### config.mk
export PLATFORM = asap7
export DESIGN_NAME = instr_selftest_seq
export DESIGN_NICKNAME = d
export VERILOG_FILES = /design/src/rtl/mips_test_pkg.sv /design/src/rtl/instr_selftest_seq.sv
export SDC_FILE = /design/constraint.sdc
export NUM_CORES = 1
export LEC_CHECK = 0
export BUFFER_PORTS_ARGS = -buffer_cell BUFx2_ASAP7_75t_R
export CORE_MARGIN = 0.5
export CORE_UTILIZATION = 40
export CORNER = TC
export CTS_CLUSTER_SIZE = 10
export DETAILED_ROUTE_END_ITERATION = 7
export GPL_TIMING_DRIVEN = 0
export PLACE_DENSITY = 0.68
export SKIP_LAST_GASP = 1
export SLEW_MARGIN = 20
export SYNTH_ARGS = -nofsm -noshare
export SYNTH_HDL_FRONTEND = slang
export SYNTH_SLANG_ARGS = --single-unit
export TNS_END_PERCENT = 50
### constraint.sdc
# times in ps, capacitances in fF
create_clock -name clk -period 1760 [get_ports clk]
set_input_delay 264 -clock clk [delete_from_list [all_inputs] [get_ports clk]]
set_output_delay 264 -clock clk [all_outputs]
set_load 1 [all_outputs]
### src/rtl/mips_test_pkg.sv
// mips_test_pkg: FSM states, probe kinds and code-segment PC shared by the MIPS self-test logic
package mips_test_pkg;
   typedef enum logic [3:0] {
      S_IDLE, S_LOAD, S_HOLD, S_PRE_A, S_PRE_B, S_RUN, S_PROBE, S_CHECK, S_NEXT, S_DONE
   } st_e;
   localparam logic [1:0] KIND_GPR = 2'd0;
   localparam logic [1:0] KIND_DM = 2'd1;
   localparam logic [1:0] KIND_PC = 2'd2;
   localparam logic [31:0] CODE_SEG_PC = 32'h0000_3000;
endpackage

### src/rtl/instr_selftest_seq.sv
// instr_selftest_seq: loads, runs and checks one MIPS instruction per vector, counting passes and fails
module instr_selftest_seq
   import mips_test_pkg::*;
#(
   parameter int NUM_TESTS = 16,
   parameter int TIMEOUT = 64,
   parameter int RST_CYCLES = 2,
   parameter int MIN_RUN = 2,
   parameter int IW = (NUM_TESTS > 1) ? $clog2(NUM_TESTS) : 1,
   parameter int CW = $clog2(NUM_TESTS + 1)
)(
   input  logic          clk,
   input  logic          rst,
   input  logic          start,
   output logic [IW-1:0] vec_idx,
   input  logic [31:0]   vec_instr,
   input  logic [1:0]    vec_kind,
   input  logic [31:0]   vec_addr,
   input  logic [31:0]   vec_pre_a,
   input  logic [31:0]   vec_pre_b,
   input  logic [1:0]    vec_pre_en,
   input  logic [31:0]   vec_expect,
   output logic          im_we,
   output logic [31:0]   im_wdata,
   output logic          gpr_we,
   output logic [4:0]    gpr_waddr,
   output logic [31:0]   gpr_wdata,
   output logic          cpu_rst,
   input  logic          cpu_s1,
   output logic [1:0]    probe_kind,
   output logic [31:0]   probe_addr,
   input  logic [31:0]   probe_data,
   output logic          busy,
   output logic          done,
   output logic [CW-1:0] pass_cnt,
   output logic [CW-1:0] fail_cnt,
   output logic [IW-1:0] first_fail,
   output logic          first_fail_vld,
   output logic          timeout_seen
);
   localparam int RW = $clog2(TIMEOUT + RST_CYCLES + 1);
   st_e state_q, state_d;
   logic [RW-1:0] cnt_q, cnt_d;
   logic [IW-1:0] vec_idx_q, vec_idx_d, first_fail_q, first_fail_d;
   logic [CW-1:0] pass_cnt_q, pass_cnt_d, fail_cnt_q, fail_cnt_d;
   logic first_fail_vld_q, first_fail_vld_d, timeout_seen_q, timeout_seen_d;
   logic im_we_q, im_we_d, gpr_we_q, gpr_we_d, cpu_rst_q, cpu_rst_d, fail_rec;
   logic [31:0] im_wdata_q, im_wdata_d, gpr_wdata_q, gpr_wdata_d, probe_addr_q, probe_addr_d;
   logic [4:0] gpr_waddr_q, gpr_waddr_d;
   logic [1:0] probe_kind_q, probe_kind_d;
   always_comb begin
      state_d = state_q;
      cnt_d = cnt_q;
      vec_idx_d = vec_idx_q;
      pass_cnt_d = pass_cnt_q;
      fail_cnt_d = fail_cnt_q;
      first_fail_d = first_fail_q;
      first_fail_vld_d = first_fail_vld_q;
      timeout_seen_d = timeout_seen_q;
      fail_rec = 1'b0;
      case (state_q)
         S_IDLE, S_DONE: if (start) begin
            state_d = S_LOAD;
            vec_idx_d = '0;
            pass_cnt_d = '0;
            fail_cnt_d = '0;
            first_fail_d = '0;
            first_fail_vld_d = 1'b0;
            timeout_seen_d = 1'b0;
         end
         S_LOAD: begin
            state_d = S_HOLD;
            cnt_d = '0;
         end
         S_HOLD: if (cnt_q == RW'(RST_CYCLES - 1)) state_d = S_PRE_A;
            else cnt_d = cnt_q + 1'b1;
         S_PRE_A: state_d = S_PRE_B;
         S_PRE_B: begin
            state_d = S_RUN;
            cnt_d = '0;
         end
         S_RUN: if (cnt_q >= RW'(MIN_RUN) && cpu_s1) state_d = S_PROBE;
            else if (cnt_q == RW'(TIMEOUT - 1)) begin
               state_d = S_NEXT;
               timeout_seen_d = 1'b1;
               fail_rec = 1'b1;
            end else cnt_d = cnt_q + 1'b1;
         S_PROBE: state_d = S_CHECK;
         S_CHECK: begin
            state_d = S_NEXT;
            if (vec_kind <= KIND_PC && probe_data == vec_expect) pass_cnt_d = pass_cnt_q + 1'b1;
            else fail_rec = 1'b1;
         end
         S_NEXT: if (vec_idx_q == IW'(NUM_TESTS - 1)) state_d = S_DONE;
            else begin
               vec_idx_d = vec_idx_q + 1'b1;
               state_d = S_LOAD;
            end
         default: state_d = S_IDLE;
      endcase
      if (fail_rec) begin
         fail_cnt_d = fail_cnt_q + 1'b1;
         first_fail_d = first_fail_vld_q ? first_fail_q : vec_idx_q;
         first_fail_vld_d = 1'b1;
      end
      // the vector ROM only presents the new word once LOAD is entered, so the IM write trails by one cycle
      im_we_d = state_q == S_LOAD;
      im_wdata_d = (state_q == S_LOAD) ? vec_instr : im_wdata_q;
      gpr_we_d = (state_d == S_PRE_A && vec_pre_en[0]) || (state_d == S_PRE_B && vec_pre_en[1]);
      gpr_waddr_d = !gpr_we_d ? gpr_waddr_q : (state_d == S_PRE_B) ? vec_instr[20:16] : vec_instr[25:21];
      gpr_wdata_d = !gpr_we_d ? gpr_wdata_q : (state_d == S_PRE_B) ? vec_pre_b : vec_pre_a;
      cpu_rst_d = state_d inside {S_IDLE, S_LOAD, S_HOLD, S_NEXT, S_DONE};
      probe_kind_d = (state_d == S_PROBE) ? vec_kind : probe_kind_q;
      probe_addr_d = (state_d == S_PROBE) ? vec_addr : probe_addr_q;
   end
   always_ff @(posedge clk or posedge rst)
      if (rst) begin
         state_q <= S_IDLE;
         cnt_q <= '0;
         vec_idx_q <= '0;
         pass_cnt_q <= '0;
         fail_cnt_q <= '0;
         first_fail_q <= '0;
         first_fail_vld_q <= 1'b0;
         timeout_seen_q <= 1'b0;
         im_we_q <= 1'b0;
         im_wdata_q <= '0;
         gpr_we_q <= 1'b0;
         gpr_waddr_q <= '0;
         gpr_wdata_q <= '0;
         cpu_rst_q <= 1'b1;
         probe_kind_q <= '0;
         probe_addr_q <= '0;
      end else begin
         state_q <= state_d;
         cnt_q <= cnt_d;
         vec_idx_q <= vec_idx_d;
         pass_cnt_q <= pass_cnt_d;
         fail_cnt_q <= fail_cnt_d;
         first_fail_q <= first_fail_d;
         first_fail_vld_q <= first_fail_vld_d;
         timeout_seen_q <= timeout_seen_d;
         im_we_q <= im_we_d;
         im_wdata_q <= im_wdata_d;
         gpr_we_q <= gpr_we_d;
         gpr_waddr_q <= gpr_waddr_d;
         gpr_wdata_q <= gpr_wdata_d;
         cpu_rst_q <= cpu_rst_d;
         probe_kind_q <= probe_kind_d;
         probe_addr_q <= probe_addr_d;
      end
   assign vec_idx = vec_idx_q;
   assign im_we = im_we_q;
   assign im_wdata = im_wdata_q;
   assign gpr_we = gpr_we_q;
   assign gpr_waddr = gpr_waddr_q;
   assign gpr_wdata = gpr_wdata_q;
   assign cpu_rst = cpu_rst_q;
   assign probe_kind = probe_kind_q;
   assign probe_addr = probe_addr_q;
   assign pass_cnt = pass_cnt_q;
   assign fail_cnt = fail_cnt_q;
   assign first_fail = first_fail_q;
   assign first_fail_vld = first_fail_vld_q;
   assign timeout_seen = timeout_seen_q;
   assign busy = !(state_q inside {S_IDLE, S_DONE});
   assign done = state_q == S_DONE;
endmodule

==> qor.yml, run 1 <==
clk_latency_ps: 85
overflow: 0
synth.yosys.seq_area_share_pct: 48.6
hold_depth: 1
startpoint: "state_q[0]$_DFF_PP0_"
grt_max_degree: 41
period_needed_ps: 564
dr_total_vias: 8679
core_um2: 263
synth_common_cells: "INVx1 (155), DFFASRHQNx1 (137), AO21x1 (90)"
cp-end-kind: "primary output"
routed_wl_mm: 2.45
rsz0062_at_grt: "no"
critPathMaxStageDelay_ps: 81
synth_warnings: 1
sequentialPowerShare_pct: 34.3
crit_path_cell_trace: "BUFx2 > INVx1 > AND2x2 > AND3x1 > BUFx2"
synth_comb_area_leader: "simple AND/OR/NAND/NOR gates"
hpwl_mm: 1.91
areaGrowthSynthToFinish_pct: 38.2
synth_adder_area_share_pct: 0
yosys.area.top_type_share_pct: 48.6
synth-compound-area-share_pct: 19.3
ant_nets: 0
setup_tns_ps: 0
diodes: 0
layout.nets: 1474
run_status: "complete, no violations"
ys_ff_latch: 137
setup_viol: 0
final-hold-violation-count: 0
netlist.top_cell.by_area: "DFFASRHQNx1"
hp-start: "vec_idx[0]$_DFFE_PP0P_"
dieHeight_um: 17.3
routabilityCongestion: 0.569
cpMostUsedCell: "BUFx2"
p_sw_uw: 174
cts_setup_buffers: 0
cts_made_buffers: 17
fmax_mhz: 1770
drt_iter0_drc: 132
swShare_pct: 35.2
grt_pass1_wl_mm: 3.90
cts_resized: 0
path_max_fanout: 10
slew_headroom_pct: 78.4
p_int_uw: 321
die_w_um: 17.3
finalNonFillerCells: 1407
power.share.combinational_pct: 47.0
fin_crit_sh_pct: 32.0
clk_pin_slew_worst_paths_ps: 17
ios: 328
synth_area_leaders: "DFFASRHQNx1 (49%), AO21x1 (7.4%), OA21x2 (6.9%)"
cp_data_required_time_ps: 1496
critical-path-top-delay-family: "buffers and inverters"
dp_cells: 1375
cap_violations: 0
yosysUniqueCellTypes: 30
p_leak_uw: 0.109
cts_tree: "built"
grtUsageTotal_pct: 9.83
synth-main-ff-cell: "DFFASRHQNx1"
crit_buf_inv: 3
vdd_drop_max_mv: 1.22
crit_type: "flop to primary output"
synth-simple-area-share_pct: 19.3
holdPathEnd: "first_fail[0]$_DFFE_PP0P_"
reg2reg_from: "cnt_q[6]$_DFFE_PP0P_"
async_flop_share_pct: 100
via_per_inst: 6.17
clock-sinks: 137
clock-skew-final_ps: 5.39
syn-mean-instance-area_um2: 0.135
syn_area_um2: 107
cts_root_buffer: "BUFx4"
rr_worst_depth: 8
drt-pass1-iter-count: 2
hp-class: "flop to flop"
critPathLaunchType: "flop"
die_area_um2: 301
initial_core_util_pct: 40.6
remaining_drc_errors: 0
port_buffers: 327
wl_per_cell_um: 1.74
r2r-end: "cnt_q[2]$_DFFE_PP0P_"
slowest_stage: "DFFASRHQNx1"
maxSlewViolCount: 0
layout-drive-gt1-share_pct: 46.0
synth-xor-area-share_pct: 3.45
rows: 60
ff2ff_setup_slack_ps: 1375
hold_buffers: 0
utilization_pct: 56.1
grt_pass1_vias: 8292
h-tree-depth: 4
cellPowerDensity_nw_per_um2: 3360
syn_inst: 789
worst_pin_slew_ps: 69.1
clockPowerShare_pct: 18.6
synth.most_common_cell: "INVx1"
clockBufferDepth: 2
critical_path_arrival_ps: 300
state kept, by name (all words and copies together) (netlist names):
register	count
gpr_wdata	32
im_wdata	32
probe_addr	32
cnt_q	7
fail_cnt	5
gpr_waddr	5
pass_cnt	5
first_fail	4
state_q	4
vec_idx	4
probe_kind	2
cpu_rst	1
first_fail_vld	1
gpr_we	1
im_we	1
timeout_seen	1
through the flow:
step / setup slack [ps] / total power [uW] / hold slack (ps) / instance area (um2)
after floorplan: 975 / 333 / 59.8 / 113
after global placement: 813 / 404 / 65.4 / 140
after detailed placement: 1202 / 406 / 65.2 / 141
after CTS: 1195 / 498 / 60.0 / 148
after global routing: 1186 / 514 / 64.5 / 148
final: 1196 / 495 / 60.5 / 148
final cells by class:
cell class | count | area [um2]
clock inverter | 14 | 2.62
buffer | 39 | 3.02
tap | 120 | 3.50
clock buffer | 18 | 3.57
fill | 1495 | 116
multi-input combinational | 456 | 45.0
sequential | 137 | 51.9
timing repair buffer | 330 | 25.2
tie | 137 | 5.99
inverter | 156 | 6.90
worst max path at each step:
stage | end | slack (ps) | depth (start not counted)
4_1_cts | done | 1195 | 5
6_report | done | 1196 | 5
5_1_grt | done | 1186 | 5
2_1_floorplan | cpu_rst$_DFF_PP1_ | 975 | 1
3_3_place_gp | cpu_rst$_DFF_PP1_ | 813 | 2
3_5_place_dp | cnt_q[2]$_DFFE_PP0P_ | 1202 | 9
layer usage:
metal | GRT usage (%) | up-vias | wire [um]
M1 | - | 3359 | -
M2 | 23.4 | 4536 | 924
M3 | 18.5 | 605 | 1120
M4 | 3.51 | 179 | 271
M5 | 3.27 | 0 | 130
M6 | 0 | 0 | 0
M7 | 0 | - | 0
cell usage in the layout, fill, tap and decap left out, drive strengths merged, types with 6 or more instances in the layout:
cell,instances
AND3,23
NOR2,43
AND4,12
OR4,6
OR2,38
TIEHI,137
DFFASRHQN,137
AO21,90
NAND2,9
AND2,49
OR3,46
OAI21,11
BUF,387
AOI22,9
INV,165
AOI21,7
XNOR2,21
OA21,72
power by group through the flow:
stage	sequential (uW)	combinational [uW]	clock [uW]
2_1_floorplan	171	163	0
3_3_place_gp	173	231	0
3_5_place_dp	172	234	0
4_1_cts	170	234	93.4
5_1_grt	172	245	96.4
6_report	170	233	92.3
cells by family (layout without fill, tap and decap cells):
group	after synthesis	count (layout)
flops	137	137
simple gates	230	230
compound gates	203	203
other cells	1	137
buf+inv	195	557
xor+xnor	23	23
worst register-to-register path, stage by stage (launching register included):
cell	delay, ps
DFFASRHQNx1	72
AND4x1	46
AO21x1	24
BUFx3	27
NOR2x1	37
OR4x1	60
OR3x1	44
XOR2x2	38
AND2x2	19
No activity file was read; power rests on OpenSTA's default activity.
==> run 2: changes to the inputs <==
clock period = 580 ps   (was 1760 ps; I/O delays follow)
==> run 2 against run 1 <==
- non-clock buffer count shrank 1
- via count is 0.96% lower
- first-iteration DRC count is 7.6% higher
- die area unchanged
- total power grew to 3.0 times the previous value
- clock skew fell by 0.38 ps
==> qor.yml, run 2 (synthesized netlist as in run 1, its figures left out) <==
period_needed_ps: 386
cp_data_required_time_ps: 493
layout.nets: 1473
diodes: 0
final_common_cell: "BUFx2"
startpoint: "state_q[0]$_DFF_PP0_"
cts_tree: "built"
clock-sinks: 137
hold_buffers: 0
dp_cells: 1374
path_max_fanout: 10
routabilityCongestion: 0.570
die_w_um: 17.3
grt_pass1_vias: 8237
cts_made_buffers: 17
ios: 328
remaining_drc_errors: 0
fin_crit_sh_pct: 66.5
clk_pin_slew_worst_paths_ps: 18
drt_iter0_drc: 142
core_um2: 263
rsz0062_at_grt: "no"
ant_nets: 0
critPathMaxStageDelay_ps: 80
h-tree-depth: 4
dieHeight_um: 17.3
critPathLaunchType: "flop"
overflow: 0
critical_path_arrival_ps: 299
wl_m4_um: 264
hpwl_mm: 1.91
wl_m2_um: 910
cap_violations: 0
grt_pass1_wl_mm: 3.82
cts_setup_buffers: 0
grt_max_degree: 54
clock-skew-final_ps: 5.01
setup_tns_ps: 0
areaGrowthSynthToFinish_pct: 37.4
reg2reg_from: "cnt_q[6]$_DFFE_PP0P_"
wl_m3_mm: 1.12
setup_viol: 0
worst_pin_slew_ps: 128
crit_buf_inv: 3
hp-class: "input port to async pin"
finalNonFillerCells: 1405
cp-end-kind: "primary output"
cts_root_buffer: "BUFx4"
via_per_inst: 6.12
slew_headroom_pct: 60.0
crit_path_cell_trace: "BUFx2 > INVx1 > AND2x2 > AND3x1 > BUFx2"
run_status: "complete, no violations"
clk_latency_ps: 84
final_cell_mix: "BUFx2 (362), INVx1 (154), DFFASRHQNx1 (137), TIEHIx1 (137), AO21x1 (90)"
slowest_stage: "DFFASRHQNx1"
drt-pass1-iter-count: 4
p_leak_uw: 0.108
cts_resized: 0
dr_total_vias: 8596
fmax_mhz: 2590
vdd_drop_max_mv: 4.10
grtUsageTotal_pct: 9.66
critical-path-top-delay-family: "buffers and inverters"
maxSlewViolCount: 0
layout-drive-gt1-share_pct: 45.9
die_area_um2: 301
crit_type: "flop to primary output"
cpMostUsedCell: "BUFx2"
initial_core_util_pct: 40.6
cellPowerDensity_nw_per_um2: 10200
port_buffers: 327
routed_wl_mm: 2.42
wl_per_cell_um: 1.73
clockBufferDepth: 2
rows: 60
final-hold-violation-count: 0
-- run 2: final timing paths --
path                                                    to  slack, ps  depth (start not counted)
worst min register to register   first_fail[1]$_DFFE_PP0P_         62                          1
max in group asynchronous                cpu_rst$_DFF_PP1_        447                          3
worst min-delay path            probe_addr[21]$_DFFE_PP0P_         17                          2
min in group clk                   im_wdata[4]$_DFFE_PP0P_         40                          3
worst max register to register        cnt_q[2]$_DFFE_PP0P_        199                          8
worst max-delay path                                  done        194                          5
-- run 2: final cells by class --
cell class,count,area [um2]
Clock inverter,13,2.19
Clock buffer,18,3.57
Buffer,39,3.02
Timing Repair Buffer,329,24.7
Sequential cell,137,51.9
Tap cell,120,3.50
Tie cell,137,5.99
Inverter,156,6.91
Fill cell,1525,117
Multi-Input combinational cell,456,45.0
-- run 2: where the power goes --
| group | switching [uW] | total (uW) | internal, uW |
|---|---|---|---|
| clock | 128 | 270 | 141 |
| sequential | 64.0 | 516 | 452 |
| combinational | 329 | 705 | 377 |
| total | 521 | 1490 | 971 |
-- run 2: per-stage QoR --
step / instance area (um2) / utilization (%) / hold WS, ps / setup WS, ps / total power (uW)
global placement: 140 / 53.2 / 65.5 / 135 / 1220
global route: 147 / 55.7 / 15.5 / 181 / 1550
floorplan: 113 / - / 59.8 / 231 / 1010
CTS: 147 / 55.7 / 23.7 / 192 / 1500
detailed placement: 141 / 53.6 / 66.3 / 201 / 1230
finish: 147 / 55.7 / 17.5 / 194 / 1490
-- run 2: per-layer routing --
| metal | up-vias | part of all wire, % | track usage, % |
|---|---|---|---|
| M1 | 3356 | - | - |
| M2 | 4451 | 38 | 21.9 |
| M3 | 613 | 46 | 18.8 |
| M4 | 176 | 11 | 3.82 |
| M5 | 0 | 5.2 | 3.18 |
| M6 | 0 | 0 | 0 |
| M7 | - | 0 | 0 |
